## src/rtl/mem_copy_engine_if.sv

```systemverilog
// Signal bundle for mem_copy_engine: copy control/status, byte-wide ROM port and word-wide RAM port.
// The master modport is the engine side; the slave modport is the system/memory side.
interface mem_copy_engine_if #(
  parameter int unsigned BYTE_W         = 8,
  parameter int unsigned BYTES_PER_WORD = 4,
  parameter int unsigned SRC_AW         = 13,
  parameter int unsigned DST_AW         = 15,
  parameter int unsigned LEN_W          = 16
);
  logic                             START;
  logic                             ABORT;
  logic [SRC_AW-1:0]                SRC_BASE;
  logic [DST_AW-1:0]                DST_BASE;
  logic [LEN_W-1:0]                 LEN;
  logic                             ROM_EN;
  logic [SRC_AW-1:0]                ROM_ADDR;
  logic [BYTE_W-1:0]                ROM_DATA;
  logic                             RAM_WE;
  logic [DST_AW-1:0]                RAM_ADDR;
  logic [BYTE_W*BYTES_PER_WORD-1:0] RAM_WDATA;
  logic                             BUSY;
  logic                             DONE;
  logic [LEN_W-1:0]                 WORDS_DONE;

  modport master (
    input  START, ABORT, SRC_BASE, DST_BASE, LEN, ROM_DATA,
    output ROM_EN, ROM_ADDR, RAM_WE, RAM_ADDR, RAM_WDATA, BUSY, DONE, WORDS_DONE
  );

  modport slave (
    output START, ABORT, SRC_BASE, DST_BASE, LEN, ROM_DATA,
    input  ROM_EN, ROM_ADDR, RAM_WE, RAM_ADDR, RAM_WDATA, BUSY, DONE, WORDS_DONE
  );
endinterface

```

## src/rtl/mem_copy_engine.sv

```systemverilog
// ROM-to-RAM copy engine: fetches BYTES_PER_WORD bytes from a synchronous byte ROM,
// assembles them into one RAM word and writes it, LEN times, with abort and sticky DONE.
module mem_copy_engine #(
  parameter int unsigned BYTE_W         = 8,
  parameter int unsigned BYTES_PER_WORD = 4,
  parameter int unsigned SRC_AW         = 13,
  parameter int unsigned DST_AW         = 15,
  parameter int unsigned LEN_W          = 16,
  parameter bit          BIG_ENDIAN     = 1'b1
) (
  input logic               CLK,
  input logic               RST_N,
  mem_copy_engine_if.master bus
);
  localparam int unsigned WordW = BYTE_W * BYTES_PER_WORD;
  localparam int unsigned IdxW  = $clog2(BYTES_PER_WORD + 1);
  localparam logic [IdxW-1:0] LastIdx = IdxW'(BYTES_PER_WORD);

  typedef enum logic [1:0] {StIdle, StRead, StWrite} state_e;

  state_e            state_q, state_d;
  logic [SRC_AW-1:0] src_ptr_q, src_ptr_d, rom_addr_q, rom_addr_d;
  logic [DST_AW-1:0] dst_ptr_q, dst_ptr_d, ram_addr_q, ram_addr_d;
  logic [LEN_W-1:0]  len_q, len_d, words_q, words_d;
  logic [IdxW-1:0]   idx_q, idx_d;
  logic [WordW-1:0]  word_q, word_d, wdata_q, wdata_d;
  logic              done_q, done_d;
  logic              fetch, store, last_word;

  // Lane that receives the i-th byte fetched for a word.
  function automatic int unsigned lane_of(input int unsigned i);
    return BIG_ENDIAN ? (BYTES_PER_WORD - 1 - i) : i;
  endfunction

  assign fetch     = (state_q == StRead) && (idx_q != LastIdx);
  assign store     = (state_q == StWrite);
  assign last_word = (words_q == len_q - LEN_W'(1));

  always_ff @(posedge CLK) begin
    if (!RST_N) begin
      state_q <= StIdle;
    end else begin
      state_q <= state_d;
    end
  end

  always_comb begin : next_state
    state_d = state_q;
    unique case (state_q)
      StIdle: begin
        if (bus.START && (bus.LEN != '0)) state_d = StRead;
      end
      StRead: begin
        if (bus.ABORT)               state_d = StIdle;
        else if (idx_q == LastIdx)   state_d = StWrite;
      end
      StWrite: begin
        state_d = (bus.ABORT || last_word) ? StIdle : StRead;
      end
      default: state_d = StIdle;
    endcase
  end

  always_comb begin : datapath
    src_ptr_d  = src_ptr_q;
    dst_ptr_d  = dst_ptr_q;
    rom_addr_d = rom_addr_q;
    ram_addr_d = ram_addr_q;
    len_d      = len_q;
    words_d    = words_q;
    idx_d      = idx_q;
    word_d     = word_q;
    wdata_d    = wdata_q;
    done_d     = done_q;
    unique case (state_q)
      StIdle: begin
        if (bus.START) begin
          src_ptr_d = bus.SRC_BASE;
          dst_ptr_d = bus.DST_BASE;
          len_d     = bus.LEN;
          words_d   = '0;
          idx_d     = '0;
          done_d    = (bus.LEN == '0);
        end
      end
      StRead: begin
        if (fetch) begin
          rom_addr_d = src_ptr_q;
          src_ptr_d  = src_ptr_q + SRC_AW'(1);
        end
        // ROM data lags the address by one cycle, so index b carries byte b-1.
        for (int unsigned i = 0; i < BYTES_PER_WORD; i++) begin
          if (idx_q == IdxW'(i + 1)) word_d[lane_of(i)*BYTE_W +: BYTE_W] = bus.ROM_DATA;
        end
        idx_d = fetch ? idx_q + IdxW'(1) : '0;
      end
      StWrite: begin
        ram_addr_d = dst_ptr_q;
        wdata_d    = word_q;
        dst_ptr_d  = dst_ptr_q + DST_AW'(1);
        words_d    = words_q + LEN_W'(1);
        idx_d      = '0;
        done_d     = last_word && !bus.ABORT;
      end
      default: ;
    endcase
  end

  always_ff @(posedge CLK) begin
    if (!RST_N) begin
      src_ptr_q  <= '0;
      dst_ptr_q  <= '0;
      rom_addr_q <= '0;
      ram_addr_q <= '0;
      len_q      <= '0;
      words_q    <= '0;
      idx_q      <= '0;
      word_q     <= '0;
      wdata_q    <= '0;
      done_q     <= 1'b0;
    end else begin
      src_ptr_q  <= src_ptr_d;
      dst_ptr_q  <= dst_ptr_d;
      rom_addr_q <= rom_addr_d;
      ram_addr_q <= ram_addr_d;
      len_q      <= len_d;
      words_q    <= words_d;
      idx_q      <= idx_d;
      word_q     <= word_d;
      wdata_q    <= wdata_d;
      done_q     <= done_d;
    end
  end

  // Addresses and write data show the live value while active, else hold the last one used.
  always_comb begin : outputs
    bus.ROM_EN     = fetch;
    bus.ROM_ADDR   = fetch ? src_ptr_q : rom_addr_q;
    bus.RAM_WE     = store;
    bus.RAM_ADDR   = store ? dst_ptr_q : ram_addr_q;
    bus.RAM_WDATA  = store ? word_q : wdata_q;
    bus.BUSY       = (state_q != StIdle);
    bus.DONE       = done_q;
    bus.WORDS_DONE = words_q;
  end
endmodule

```

## src/flat_wrapper.sv

```systemverilog
// flat-port wrapper written by rule: the top's interface ports become plain ports
module mem_copy_engine_flat 
#(
  parameter int unsigned BYTE_W         = 8,
  parameter int unsigned BYTES_PER_WORD = 4,
  parameter int unsigned SRC_AW         = 13,
  parameter int unsigned DST_AW         = 15,
  parameter int unsigned LEN_W          = 16,
  parameter bit          BIG_ENDIAN     = 1'b1
)
  (CLK, RST_N, bus_START, bus_ABORT, bus_SRC_BASE, bus_DST_BASE, bus_LEN, bus_ROM_DATA, bus_ROM_EN, bus_ROM_ADDR, bus_RAM_WE, bus_RAM_ADDR, bus_RAM_WDATA, bus_BUSY, bus_DONE, bus_WORDS_DONE);
  mem_copy_engine_if #(.BYTE_W(BYTE_W), .BYTES_PER_WORD(BYTES_PER_WORD), .SRC_AW(SRC_AW), .DST_AW(DST_AW), .LEN_W(LEN_W)) bus_i ();
  input logic CLK;
  input logic RST_N;
  input wire logic [$bits(bus_i.START)-1:0] bus_START;
  input wire logic [$bits(bus_i.ABORT)-1:0] bus_ABORT;
  input wire logic [$bits(bus_i.SRC_BASE)-1:0] bus_SRC_BASE;
  input wire logic [$bits(bus_i.DST_BASE)-1:0] bus_DST_BASE;
  input wire logic [$bits(bus_i.LEN)-1:0] bus_LEN;
  input wire logic [$bits(bus_i.ROM_DATA)-1:0] bus_ROM_DATA;
  output wire logic [$bits(bus_i.ROM_EN)-1:0] bus_ROM_EN;
  output wire logic [$bits(bus_i.ROM_ADDR)-1:0] bus_ROM_ADDR;
  output wire logic [$bits(bus_i.RAM_WE)-1:0] bus_RAM_WE;
  output wire logic [$bits(bus_i.RAM_ADDR)-1:0] bus_RAM_ADDR;
  output wire logic [$bits(bus_i.RAM_WDATA)-1:0] bus_RAM_WDATA;
  output wire logic [$bits(bus_i.BUSY)-1:0] bus_BUSY;
  output wire logic [$bits(bus_i.DONE)-1:0] bus_DONE;
  output wire logic [$bits(bus_i.WORDS_DONE)-1:0] bus_WORDS_DONE;
  assign bus_i.START = bus_START;
  assign bus_i.ABORT = bus_ABORT;
  assign bus_i.SRC_BASE = bus_SRC_BASE;
  assign bus_i.DST_BASE = bus_DST_BASE;
  assign bus_i.LEN = bus_LEN;
  assign bus_i.ROM_DATA = bus_ROM_DATA;
  assign bus_ROM_EN = bus_i.ROM_EN;
  assign bus_ROM_ADDR = bus_i.ROM_ADDR;
  assign bus_RAM_WE = bus_i.RAM_WE;
  assign bus_RAM_ADDR = bus_i.RAM_ADDR;
  assign bus_RAM_WDATA = bus_i.RAM_WDATA;
  assign bus_BUSY = bus_i.BUSY;
  assign bus_DONE = bus_i.DONE;
  assign bus_WORDS_DONE = bus_i.WORDS_DONE;
  mem_copy_engine #(.BYTE_W(BYTE_W), .BYTES_PER_WORD(BYTES_PER_WORD), .SRC_AW(SRC_AW), .DST_AW(DST_AW), .LEN_W(LEN_W), .BIG_ENDIAN(BIG_ENDIAN)) u_core (.CLK(CLK), .RST_N(RST_N), .bus(bus_i));
endmodule
```

## config.mk

```make
export PLATFORM = ihp-sg13g2
export DESIGN_NAME = mem_copy_engine_flat
export DESIGN_NICKNAME = d
export VERILOG_FILES = /design/src/rtl/mem_copy_engine_if.sv /design/src/rtl/mem_copy_engine.sv /design/src/flat_wrapper.sv
export SDC_FILE = /design/constraint.sdc
export NUM_CORES = 1
export LEC_CHECK = 0
export BUFFER_PORTS_ARGS = -buffer_cell sg13g2_buf_4
export CAP_MARGIN = 20
export CORE_UTILIZATION = 50
export DETAILED_ROUTE_END_ITERATION = 10
export HOLD_SLACK_MARGIN = 0.02
export PLACE_DENSITY = 0.78
export SYNTH_ARGS = -nofsm -noshare
export SYNTH_HDL_FRONTEND = slang
export SYNTH_SLANG_ARGS = --single-unit
```

## constraint.sdc

```tcl
create_clock -name CLK -period 1.7 [get_ports CLK]
set_input_delay 0.085 -clock CLK [delete_from_list [all_inputs] [get_ports CLK]]
set_output_delay 0.085 -clock CLK [all_outputs]
set_load 0.05 [all_outputs]
```

# == Word-level counts from Yosys, hierarchy flattened ==
# Index checks and enable logic that the tools add are counted.
# totals
wordCells,72
out_inout_bits,80
in_bits,56
ff_bits,158
# classes
eq_ne,12
n_reduce_logical,21
n_mux,20
n_addsub,5
# ops
cell,n
$mux 13,3
$mux 32,1
$pmux 16 s2,1
$mux 15,2
$pmux 15 s2,1
$pmux 13 s2,1
$add 16x1->16 const B,1
$eq 16x16->1,1
$logic_not 16->1,1
$mux 16,1
$reduce_and 2->1,8
$reduce_bool 16->1,1
$sub 16x1->16 const B,1
$add 15x1->15 const B,1
$add 13x1->13 const B,1
$pmux 3 s3,1
$eq 3x2->1 const B,2
$mux 2,3
$mux 3,2
$ne 3x3->1 const B,2
$pmux 2 s3,1
$reduce_bool 2->1,3
$ne 2x1->1 const B,2
$add 3x1->3 const B,1
13 further kinds,16

# == Depth between registers and ports, before layout ==
# Gate-level depths: netlist of the first run.
# depth
depth_word,5
ltp_mapped,11

# == Worst setup path after synthesis of the first run ==
# OpenSTA, ideal clock, no wires.
# synth_timing
path_kind,register -> register
start,"reg u_core.words_q[1], in the netlist u_core.bus.WORDS_DONE[1]"
end,"reg u_core.words_q[15], in the netlist u_core.bus.WORDS_DONE[15]"
n_path_buf,1
setup_time_ns,0.122
path_stages_with_launch,8
t_arrival_ns,1.405
setup_slack_ns,0.173
cell_sequence,dfrbpq_1 > buf_2 > nand4_1 > nor4_2 > nand4_1 > nor2_1 > mux2_1 > nor2_1
# synth_via
elab_chain_len,2
# synth_rtl
element,line,rtl
"start, declared",mem_copy_engine.sv:24,"logic [LEN_W-1:0] len_q, len_d, words_q, words_d;"
"start signal, assigned",mem_copy_engine.sv:127,words_q <= words_d;
$add 16x1->16,mem_copy_engine.sv:101,words_d = words_q + LEN_W'(1);
$pmux 16 s2,mem_copy_engine.sv:75,unique case (state_q)
# No other way between the ends.
# A chain may end at the register's enable or synchronous reset.

# == Final worst setup path of the first run ==
# layout_timing
start,reg u_core.dst_ptr_q[0]
end,reg u_core.dst_ptr_q[14]
# layout_via
elab_chain_len,2
# layout_rtl
element,line,rtl
"start, declared",mem_copy_engine.sv:23,"logic [DST_AW-1:0] dst_ptr_q, dst_ptr_d, ram_addr_q, ram_addr_d;"
"start signal, assigned",mem_copy_engine.sv:123,dst_ptr_q <= dst_ptr_d;
$add 15x1->15,mem_copy_engine.sv:100,dst_ptr_d = dst_ptr_q + DST_AW'(1);
$pmux 15 s2,mem_copy_engine.sv:75,
# No other way between the ends.

==> results.md, run 1 <==
Finish:
- After routing the design area is between 20000 and 25000 um2.
- In the final design database the tool counted roughly 1300 nets.
- After filler insertion, the fill cell instance count of the layout stands at 1349.
- The area growth from synthesis to layout is 36.4%.
- The number of diodes is 0.
- Of the cells placed in the final design, the portion with a size suffix greater than 1 is 0.167.

Detailed routing:
- The detailed-route vias per instance is roughly 5.4.
- The starting DRC count in detailed routing is 416.
- The post-route DRC violation count is 0.
- Summed over all layers, the routed wires come to 30700 um.
- The detailed router put a total of 16700 um of wire on Metal2.
- In the detailed route, the total length drawn on Metal3 is 13200 um.
- Wire segments on Metal4 add up to 774 um in the final route.
- The detailed-routing iteration count for the pre-antenna-repair pass is 5.
- The average wire per cell in the routed design is 24.0 um.
- In this run the remaining antenna-violating nets after routing total 0.
- The via count is 6910.

Global routing:
- The final global-route overflow total is 0.
- The number of global-route vias before repair was approximately 7000.
- The initial antenna violation count is 0.
- Across every metal layer, demand over resource in global routing totals 0.0950.
- The largest net degree at the start of global routing is 17.
- The first global-routing pass estimated 47700 um of wire.

Clock tree:
- CTS built an H-tree with a depth of 5.
- Counting the buffers created by CTS gives roughly 50.
- The number of buffers on the longest clock path is 3.
- The number of clock sinks is roughly 160.
- The tree is rooted in a sg13g2_buf_8.
- The clock transition at the registers of the reported paths is ~0.03 ns.
- The clock tree from TritonCTS is done.
- The insertion delay of the later-clocked pin in the worst-skew pair is 0.37 ns.

Timing:
- The setup violation total in the final timing report is 0.
- Once routing completed, OpenROAD measured the worst setup slack at ~0.12 ns.
- Of the available clock period, the critical path in the final layout requires 0.927.
- The clock skew after layout is 0.00540 ns.
- The total count of max-transition violations in the final report is 0.
- The number of max-fanout violations in the final report came to 1.
- Setup repair after global routing could not meet its margin everywhere.
- At the pin with the least slew margin, the transition time is ~0.39 ns.
- The shortest period the worst path allows is 1.58 ns.
- Derived from the worst setup path, the maximum achievable clock frequency is 0.634 GHz.
- The number of failing hold endpoints at the final stage is 0.
- The worst pin sits at a relative slew slack of 0.844.

Yosys:
- The leading register cell type out of synthesis is sg13g2_dfrbpq_1.
- The share of the Yosys chip area taken by registers is 0.517.
- The total of flip-flops plus latches after synthesis is 158.
- The instance count of the mapped netlist is 868.
- The synthesized netlist occupies a cell area of 15000 um2.
- A synthesized cell averages 17.2 um2.
- The count of yosys warnings during synthesis is 1.
- Counting distinct cell types in the post-synthesis netlist gives 34.

Placed design:
- At the end of routability-driven placement, the weighted congestion stood at 0.504.
- During placement, the flow inserted port buffers numbering 135.
- Once placement finished, the instance area stood at 17900 um2.
- Summed over all nets, the half-perimeter wirelength after detailed placement is roughly 23000 um.
- Timing analysis after detailed placement gives a worst setup slack of 0.184 ns.

Power:
- Of the total power, the share spent switching nets is 0.168.
- The share of total power dissipated in the clock network is 0.403.
- The maximum vdd drop is 7.56 mV.
- For this design the total switching power over the nets is 1670 uW.
- The power share of the sequential group is 0.525.
- The internal power contribution is ~8300 uW.
- The total power per unit cell area is 489 nW/um2.
- In this run the static leakage power is 0.715 uW.
- The power share of the combinational group is 0.072.

Worst setup path:
- The critical setup path kind is reg -> reg.
- The stage delay of the slowest cell on the critical path is 0.37 ns.
- STA puts the critical path data required time at 1.94 ns.
- Of all nets on the critical path, the largest fanout is 7.
- The critical path goes through nand4_1 > nor4_1 > and4_1 > o21ai_1 > nor2b_1 > nor3_1.
- The cell family contributing the most delay on the critical path is simple AND/OR/NAND/NOR gates.
- The critical path data arrival time is between 1.5 and 2 ns.
- The endpoint of the worst-slack reg-to-reg timing path is u_core.dst_ptr_q[14].
- The setup check on the worst reg-to-reg path leaves a slack of 0.12 ns.
- The worst setup path is captured at a register.
- The worst reg-to-reg path cell count is 6.
- The slowest stage of the critical path belongs to the cell sg13g2_nor4_1.
- The origin of the worst setup path is u_core.dst_ptr_q[0].
- In this run the critical register-to-register path is launched from u_core.dst_ptr_q[0].
- STA classifies the critical path startpoint as a register.
- The count of buffering cells on the critical path with inverters included is 0.

Worst hold path:
- The class of the tightest hold or removal check is in -> reg.
- The number of cells on the worst hold path is 4.
- In this run the most critical hold path is launched from bus_DST_BASE[5].
- The path with the worst hold slack has its endpoint at u_core.dst_ptr_q[5].

Floorplanning:
- The starting density of the core is 0.510.
- The count of standard-cell rows is 45.
- The tap cell instance count is 0.
- The die height is around 210 um.
- The area of the placeable core is between 20000 and 30000 um2.
- The area enclosed by the die boundary is 43300 um2.
- For this design the top-level I/O count stands at 136.
- The overall die width is 208 um.

Run:
- The tool flagged a number of max-cap violations equal to 0.

Outcome:
- The checks that failed: fanout limit.
- The run finished, with violations left.
final cells by class:
cell class | instances | area [um2] | area share
timing repair buffer | 273 | 3480 | 0.170
inverter | 30 | 163 | 0.00800
multi-input combinational | 605 | 6360 | 0.312
tie | 158 | 1150 | 0.0562
clock buffer | 49 | 1500 | 0.0737
clock inverter | 2 | 10.9 | 0.000534
sequential | 158 | 7750 | 0.380
what timing repair did:
item	CTS	global route
endpoints found under the setup margin	23	40
gates cloned	0	0
endpoints found under the hold margin	76	0
pin swaps	2	5
setup buffers	2	10
hold buffers	49	0
gates resized for setup	5	8
cells in the mapped netlist (2+ instances only):
| library cell | count | area (um2) |
|---|---|---|
| sg13g2_nor2_1 | 51 | 370 |
| sg13g2_nand3_1 | 19 | 172 |
| sg13g2_buf_8 | 9 | 212 |
| sg13g2_nand4_1 | 16 | 174 |
| sg13g2_buf_2 | 12 | 109 |
| sg13g2_nor4_2 | 3 | 65.3 |
| sg13g2_nor4_1 | 10 | 109 |
| sg13g2_a21o_1 | 9 | 114 |
| sg13g2_nand2b_1 | 34 | 308 |
| sg13g2_a21oi_1 | 49 | 445 |
| sg13g2_inv_1 | 30 | 163 |
| sg13g2_nor2b_1 | 10 | 90.7 |
| sg13g2_nor3_2 | 3 | 49.0 |
| sg13g2_mux2_1 | 67 | 1220 |
| sg13g2_dfrbpq_1 | 158 | 7740 |
| sg13g2_a22oi_1 | 19 | 206 |
| sg13g2_and4_1 | 2 | 29.0 |
| sg13g2_or2_1 | 3 | 27.2 |
| sg13g2_buf_1 | 52 | 377 |
| sg13g2_or3_1 | 2 | 25.4 |
| sg13g2_nor3_1 | 21 | 191 |
| sg13g2_o21ai_1 | 68 | 617 |
| sg13g2_or3_2 | 2 | 29.0 |
| sg13g2_nand2_1 | 78 | 566 |
| sg13g2_mux2_2 | 2 | 39.9 |
| sg13g2_or2_2 | 2 | 21.8 |
| sg13g2_nand3b_1 | 7 | 88.9 |
| sg13g2_xnor2_1 | 14 | 203 |
| sg13g2_a221oi_1 | 13 | 189 |
| sg13g2_xor2_1 | 10 | 145 |
| sg13g2_and2_1 | 86 | 780 |
| sg13g2_and3_1 | 5 | 63.5 |
cells in the final DEF (no fill, tap or decap), drive strengths merged:
| cell | instances |
|---|---|
| buf | 273 |
| tiehi | 158 |
| dfrbpq | 158 |
| and2 | 86 |
| nand2 | 78 |
| mux2 | 69 |
| o21ai | 68 |
| nor2 | 51 |
| a21oi | 49 |
| dlygate4sd3 | 49 |
| nand2b | 34 |
| inv | 32 |
| nor3 | 24 |
| nand3 | 19 |
| a22oi | 19 |
| nand4 | 16 |
| xnor2 | 14 |
| a221oi | 13 |
| nor4 | 13 |
| nor2b | 10 |
| xor2 | 10 |
| a21o | 9 |
| nand3b | 7 |
| and3 | 5 |
| or2 | 5 |
| or3 | 4 |
| and4 | 2 |
flip-flops by register name, summed over array words and instances, names as in the netlist:
register and flops:
u_core.wdata_q 32, u_core.word_q 32, u_core.bus.WORDS_DONE 16, u_core.len_q 16, u_core.dst_ptr_q 15, u_core.ram_addr_q 15
u_core.rom_addr_q 13, u_core.src_ptr_q 13, u_core.idx_q 3, u_core.state_q 2, u_core.bus.DONE 1
layer usage:
layer	track usage	up-vias	part of all wire
Metal4	0.00215	0	0.025
Metal2	0.240	3043	0.54
Metal3	0.147	131	0.43
Metal1	-	3736	-
Metal5	0	-	0
worst min-delay path, stage by stage:
cell and delay, ns:
sg13g2_buf_4 0.05, sg13g2_nor2_1 0.06, sg13g2_o21ai_1 0.07, sg13g2_and3_1 0.09
how the worst max path moves through the flow:
stage,endpoint,depth (start not counted)
floorplan,u_core.bus.WORDS_DONE[15],7
detailed placement,u_core.bus.WORDS_DONE[15],6
CTS,bus_ROM_ADDR[6],8
global route,bus_ROM_ADDR[6],7
finish,u_core.dst_ptr_q[14],6
global placement,u_core.state_q[0],6
kinds of logic after synthesis:
group	synth area share
and+or+nand+nor	0.211
AOI/OAI and AO/OA	0.105
DFF	0.517
buffers and inverters	0.0586
muxes	0.0839
xor gates and xnor gates	0.0233
other	0.000485
per-stage QoR:
| stage | util | setup TNS (ns) | power (uW) | instances | hold slack (ns) |
|---|---|---|---|---|---|
| after global placement | 0.612 | 0 | 5880 | 1164 | 0.274 |
| after detailed placement | 0.612 | 0 | 5890 | 1164 | 0.278 |
| after floorplan | - | 0 | 5690 | 1025 | 0.191 |
| final | 0.696 | 0 | 9970 | 1275 | 0.0307 |
| after global routing | 0.696 | -0.0201 | 10300 | 1275 | 0.0387 |
| after CTS | 0.693 | 0 | 10000 | 1266 | 0.0227 |
power by group through the flow:
stage | Clock [uW] | Sequential, uW | Combinational (uW)
detailed placement | 0 | 5270 | 621
finish | 4020 | 5230 | 716
CTS | 4070 | 5230 | 704
floorplan | 0 | 5240 | 447
global route | 4230 | 5240 | 783
global placement | 0 | 5270 | 614
(Power assumes the default switching activity.)
==> inputs of run 2 (changes only) <==
==> constraint.sdc (replaced) <==
create_clock -name CLK -period 1.6 [get_ports CLK]
set_input_delay 0.16 -clock CLK [delete_from_list [all_inputs] [get_ports CLK]]
set_output_delay 0.16 -clock CLK [all_outputs]
set_load 0.05 [all_outputs]
==> results.md, run 2 (same netlist as run 1, synthesis figures left out) <==
Timing:
- The normalized max-slew margin is 0.871 (+0.0272).
- In the finished design, the share of the clock period the worst path needs comes to 0.937.
- The clock skew after layout was 0.00580 ns (+0.000395 ns).
- The shortest period the worst path allows is ~1.5 ns.
- The worst hold margin was 0.0395 ns (+0.00874 ns).
- The transition time at the pin with the least slew margin is 0.324 ns (-0.0682 ns).
- The total count of max-transition violations in the final report is 0 (unchanged).
- For this run, the top clock speed supported by timing is 0.667 GHz.
- Setup repair after global routing could not meet its margin everywhere.
- The number of failing hold endpoints at the final stage is 0 (unchanged).
- The smallest setup slack after layout is 0.101 ns (-0.0229 ns).
- The number of max-fanout violations in the final report was 1 (unchanged).
- The setup violation total in the final timing report was 0 (unchanged).

Power:
- The total power per unit cell area was 526 nW/um2 (+7.6%).
- The leakage component of the power is 0.722 uW (+0.96%).
- The maximum vdd drop was 8.57 mV (+13%).

Outcome:
- The flow ran to the end, but the final reports show violations.
- The checks that failed: fanout limit.

Worst setup path:
- The stage delay of the slowest cell on the critical path came to 0.18 ns (-0.19 ns).
- The critical path goes through nand2b_1 > o21ai_1 > buf_4 > buf_8 > nand2_1 > o21ai_1 > buf_4.
- The startpoint kind of the worst setup timing path is a register.
- The endpoint kind of the worst setup timing path is an output pin.
- The beginning of the worst register-to-register path is u_core.len_q[0].
- The worst setup path is of the reg -> out kind.
- The cell with the biggest individual delay on the critical path is sg13g2_dfrbpq_2.
- The count of buffering cells on the critical path with inverters included is 3 (+3).
- The origin of the worst setup path is u_core.idx_q[1].
- The maximum fanout along the worst path is 8 (+1).
- The critical path data arrival time came to 1.34 ns (-0.47 ns).
- The required time of the critical path is 1.44 ns (-0.50 ns).
- The cell family contributing the most delay on the critical path is buffers and inverters.

Finish:
- In the layout the commonest cells are 158 x sg13g2_tiehi, 154 x sg13g2_dfrbpq_1, 140 x sg13g2_buf_4.
- The total number of nets in the final design is 1318 (-0.98%).
- The number of diodes is 0 (unchanged).
- The most common cell after layout, fill and taps aside is sg13g2_tiehi.
- The share of layout cells above drive strength 1 is 0.175 (+0.00806).
- The largest registers in the layout are u_core.wdata_q x32, u_core.word_q x32.
- The post-route cell area came to 20100 um2 (-1.3%).
- The area overhead of the layout relative to synthesis is 34.6%.
- The number of fill cells was 1374 (+1.9%).

Clock tree:
- The number of clock sinks was 158 (unchanged).
- The clock root buffer master is sg13g2_buf_8.
- The number of clock buffers inserted by TritonCTS was 49 (unchanged).
- The insertion delay of the later-clocked pin in the worst-skew pair is 0.37 ns (about the same).
- The number of buffers on the longest clock path was 3 (unchanged).
- The clock transition at the registers of the reported paths is 0.03 ns (about the same).
- The CTS H-tree depth came to 5 (unchanged).
- The clock tree from TritonCTS is done.

Run:
- The number of max-cap violations is 0 (unchanged).

Detailed routing:
- The average wire per cell in the routed design is 24.3 um (+0.95%).
- The Metal3 wire length is 13500 um (+2.6%).
- The via count was 6909 (-0.014%).
- The starting DRC count in detailed routing is 366 (-12%).
- The post-detailed-route count of antenna-violating nets came to 0 (unchanged).
- The detailed-routing iteration count for the pre-antenna-repair pass came to 4 (-1).
- The sum of Metal4 wire segment lengths after detailed routing is 628 um (-19%).
- The total length of routed wires came to 30600 um (about the same).
- The length of routed wiring on Metal2 is 16500 um (-1.3%).
- The post-route DRC violation count is 0 (unchanged).
- The detailed-route vias per instance is 5.47 (+1.0%).

Placed design:
- The placed standard-cell area is 18000 um2 (+0.53%).
- The half-perimeter wire length after detailed placement is 23400 um (+1.4%).
- The number of buffers added on ports is 135 (unchanged).
- The pre-CTS setup slack is 0.187 ns (+0.00290 ns).
- The last weighted congestion value of the routability-driven placer came to 0.507 (+0.54%).

Floorplanning:
- The starting density of the core came to 0.510 (unchanged).
- The die height is 208 um (unchanged).
- The total I/O pin count was 136 (unchanged).
- The area of the placeable core is 29300 um2 (unchanged).
- The count of standard-cell rows is 45 (unchanged).
- The tap cell instance count is 0 (unchanged).
- The overall die width is 208 um (unchanged).
- The area enclosed by the die boundary is 43300 um2 (unchanged).

Global routing:
- The largest net degree at the start of global routing is 17 (unchanged).
- The total routing usage reported by global routing came to 0.0956 (+0.000590).
- The initial antenna violation count was 0 (unchanged).
- The final global-route overflow total came to 0 (unchanged).
- The wire length of the first global-routing pass was 47700 um (about the same).
- The number of global-route vias before repair came to 7157 (-0.79%).

Worst hold path:
- The class of the tightest hold or removal check is in -> reg.
- In this run the most critical hold path is launched from bus_DST_BASE[3].
run 2: cell types whose count changed in the layout (fill, tap and decap cells not counted), sizes merged:
cell         delta
buf            +16
dlygate4sd3    -29
run 2: cell type report:
type	count	area, um2	share of cell area
Multi-Input combinational cell	605	6350	0.315
Clock inverter	2	10.9	0.000541
Clock buffer	49	1500	0.0747
Inverter	30	163	0.00811
Sequential cell	158	7750	0.385
Timing Repair Buffer	260	3220	0.160
Tie cell	158	1150	0.0569
run 2: per-stage QoR:
| step | setup TNS [ns] | utilization | std cells | total power (uW) |
|---|---|---|---|---|
| detailed placement | 0 | 0.615 | 1178 | 6270 |
| floorplan | 0 | - | 1025 | 6040 |
| global route | -0.0113 | 0.687 | 1262 | 10900 |
| finish | 0 | 0.687 | 1262 | 10600 |
| CTS | 0 | 0.679 | 1248 | 10600 |
| global placement | 0 | 0.615 | 1178 | 6260 |
run 2: worst paths after layout:
check | endpoint | slack [ns] | cells past startpoint
max | bus_ROM_ADDR[6] | 0.10 | 7
min | u_core.dst_ptr_q[3] | 0.04 | 3
max reg2reg | u_core.state_q[0] | 0.13 | 7
min reg2reg | u_core.word_q[26] | 0.30 | 2
run 2: per-layer routing:
metal / GRT usage / up-vias / share of wire
Metal5: 0 / - / 0
Metal4: 0 / 0 / 0.021
Metal3: 0.152 / 120 / 0.44
Metal2: 0.238 / 3078 / 0.54
Metal1: - / 3711 / -
run 2: repair_timing:
item	4_1_cts	5_1_grt
hold buffers	17	3
pin swaps	1	4
endpoints found under the setup margin	45	48
resized for setup	15	15
hold endpoints to repair	42	3
setup buffers	2	11
gates cloned	0	0
run 2: where the power goes:
group	internal, uW	switching, uW
registers	5490	66.1
clock network	2970	1330
logic	340	402
run 2: worst register-to-register path, stage by stage, from the launching register on:
cell and delay, ns:
sg13g2_dfrbpq_1 0.22, sg13g2_nor4_2 0.19, sg13g2_buf_1 0.19, sg13g2_nand3_1 0.14
sg13g2_a21o_1 0.13, sg13g2_a221oi_1 0.23, sg13g2_nand4_1 0.15, sg13g2_and4_1 0.12
==> inputs of run 3 (changes only) <==
- clock period: 1.6 -> 1.9 ns (I/O delays scaled with it)
==> results.md, run 3 (same netlist as run 1, synthesis figures left out) <==
Detailed routing:
- The detailed-routing iteration count for the pre-antenna-repair pass is 5 (+1).
- The post-detailed-route count of antenna-violating nets is 0 (unchanged).
- The starting DRC count in detailed routing is 413 (+13%).
- The via count is 6815 (-1.4%).
- The average wire per cell in the routed design is 24.7 um (+1.9%).
- The total length of routed wires is 30400 um (-0.88%).
- The detailed-route vias per instance is 5.55 (+1.4%).
- The post-route DRC violation count is 0 (unchanged).

Floorplanning:
- The die height came to 208 um (unchanged).
- The overall die width is 208 um (unchanged).
- The area of the placeable core is 29300 um2 (unchanged).
- The tap cell instance count is 0 (unchanged).
- The total I/O pin count was 136 (unchanged).
- The count of standard-cell rows was 45 (unchanged).
- The starting density of the core came to 0.510 (unchanged).
- The area enclosed by the die boundary came to 43300 um2 (unchanged).

Global routing:
- The initial antenna violation count is 0 (unchanged).
- The final global-route overflow total is 0 (unchanged).
- The largest net degree at the start of global routing is 17 (unchanged).
- The number of global-route vias before repair is 7120 (-0.52%).
- The total routing usage reported by global routing came to 0.0949 (-0.000748).
- The wire length of the first global-routing pass is 47500 um (-0.50%).

Finish:
- The share of layout cells above drive strength 1 is 0.167 (-0.00818).
- The total number of nets in the final design was 1284 (-2.6%).
- The top cell types in the final layout, fill and taps aside, are 158 x sg13g2_dfrbpq_1, 158 x sg13g2_tiehi, 135 x sg13g2_buf_4.
- The number of fill cells is 1426 (+3.8%).
- The area overhead of the layout relative to synthesis is 31.3%.
- The post-route cell area came to 19600 um2 (-2.5%).
- The multi-input combinational cell area is 6340 um2 (-0.20%).
- In the final layout, the registers with the most flip-flops are u_core.wdata_q x32, u_core.word_q x32.
- The area taken by flip-flops and latches was 7740 um2 (about the same).
- The number of diodes was 0 (unchanged).

Timing:
- The transition time at the pin with the least slew margin is 0.361 ns (+0.0371 ns).
- The sum of negative setup slack is 0 ns (unchanged).
- The clock skew after layout was 0.00471 ns (-0.00109 ns).
- In the finished design, the share of the clock period the worst path needs comes to 0.910.
- The total count of max-transition violations in the final report is 0 (unchanged).
- The clock period could shrink to 1.73 ns.
- The peak clock frequency supported by timing is 0.578 GHz.
- The setup violation total in the final timing report is 0 (unchanged).
- Setup repair after global routing left no endpoint under its margin.
- The normalized max-slew margin is 0.856 (-0.0148).
- The number of failing hold endpoints at the final stage is 0 (unchanged).
- The number of max-fanout violations in the final report is 1 (unchanged).

Outcome:
- The checks that failed: fanout limit.
- The run finished, with violations left.

Worst setup path:
- The worst setup path is captured at an output pin.
- The cell family contributing the most delay on the critical path is buffers and inverters.
- The count of buffering cells on the critical path with inverters included is 3 (unchanged).
- The critical path data arrival time came to 1.54 ns (+0.20 ns).
- The stage delay of the slowest cell on the critical path is 0.29 ns (+0.11 ns).
- The maximum fanout along the worst path is 7 (-1).
- The critical setup path kind is reg -> out.
- The required time of the critical path is 1.71 ns (+0.27 ns).
- The critical path goes through nand2b_1 > buf_2 > buf_1 > mux2_1 > buf_4.
- The slowest stage of the critical path belongs to the cell sg13g2_dfrbpq_1.
- The startpoint kind of the worst setup timing path is a register.

Clock tree:
- The insertion delay of the later-clocked pin in the worst-skew pair is 0.37 ns (about the same).
- The number of clock buffers inserted by TritonCTS was 49 (unchanged).
- The number of clock sinks was 158 (unchanged).
- The clock tree from TritonCTS is done.
- The number of buffers on the longest clock path is 3 (unchanged).
- The clock transition at the registers of the reported paths is 0.03 ns (about the same).
- The CTS H-tree depth was 5 (unchanged).
- The clock root buffer master is sg13g2_buf_8.

Run:
- The number of max-cap violations is 0 (unchanged).

Placed design:
- The half-perimeter wire length after detailed placement is 23400 um (+0.17%).
- The last weighted congestion value of the routability-driven placer is 0.506 (-0.24%).
- The placed standard-cell area is 17900 um2 (-0.75%).
- The number of buffers added on ports is 135 (unchanged).

Power:
- The total power per unit cell area is 452 nW/um2 (-14%).
- The maximum vdd drop is 6.38 mV (-26%).
- The leakage component of the power is 0.743 uW (+2.8%).

Worst hold path:
- The class of the tightest hold or removal check is in -> reg.
run 3: final timing paths:
kind                       start                   end  slack [ns]  cells past startpoint
max            u_core.state_q[0]       bus_RAM_ADDR[0]        0.17                      5
min                    bus_ABORT     u_core.state_q[1]        0.04                      3
max reg2reg  u_core.dst_ptr_q[0]  u_core.dst_ptr_q[13]        0.29                      6
min reg2reg    u_core.word_q[27]     u_core.word_q[27]        0.30                      2
run 3: timing repair:
action | in CTS | in global routing
setup buffers | 0 | 4
hold buffers | 11 | 0
hold endpoints to repair | 31 | 0
setup endpoints to repair | 6 | 38
gates resized for setup | 2 | 3
pin swaps | 0 | 1
run 3: metrics by stage:
step	total power, uW	util	std cells	hold WS (ns)	worst slack, ns
global route	9120	0.670	1228	0.0223	0.0189
floorplan	5090	-	1025	0.278	0.373
detailed placement	5270	0.611	1162	0.300	0.344
CTS	8900	0.669	1224	0.0271	0.0178
finish	8880	0.670	1228	0.0383	0.171
global placement	5260	0.611	1162	0.292	0.393
run 3: final cells by class:
type,count,area share
clock inverter,2,0.000554
tie,158,0.0584
timing repair buffer,226,0.139
clock buffer,49,0.0766
sequential,158,0.394
inverter,30,0.00832
multi-input combinational,605,0.323
run 3: layer usage:
metal,vias up,GRT usage,routed length [um]
Metal2,2996,0.235,16100
Metal5,-,0,9
Metal1,3648,-,-
Metal4,2,0.00225,1010
Metal3,169,0.151,13300
run 3: power breakdown:
group / switching (uW) / internal [uW]
sequential: 57.5 / 4620
clock: 1120 / 2500
combinational: 329 / 256
run 3: worst min-delay path, delay by kind of cell:
| family | cells | cell delay [ns] |
|---|---|---|
| and+or+nand+nor | 2 | 0.11 |
| buffers and inverters | 1 | 0.08 |
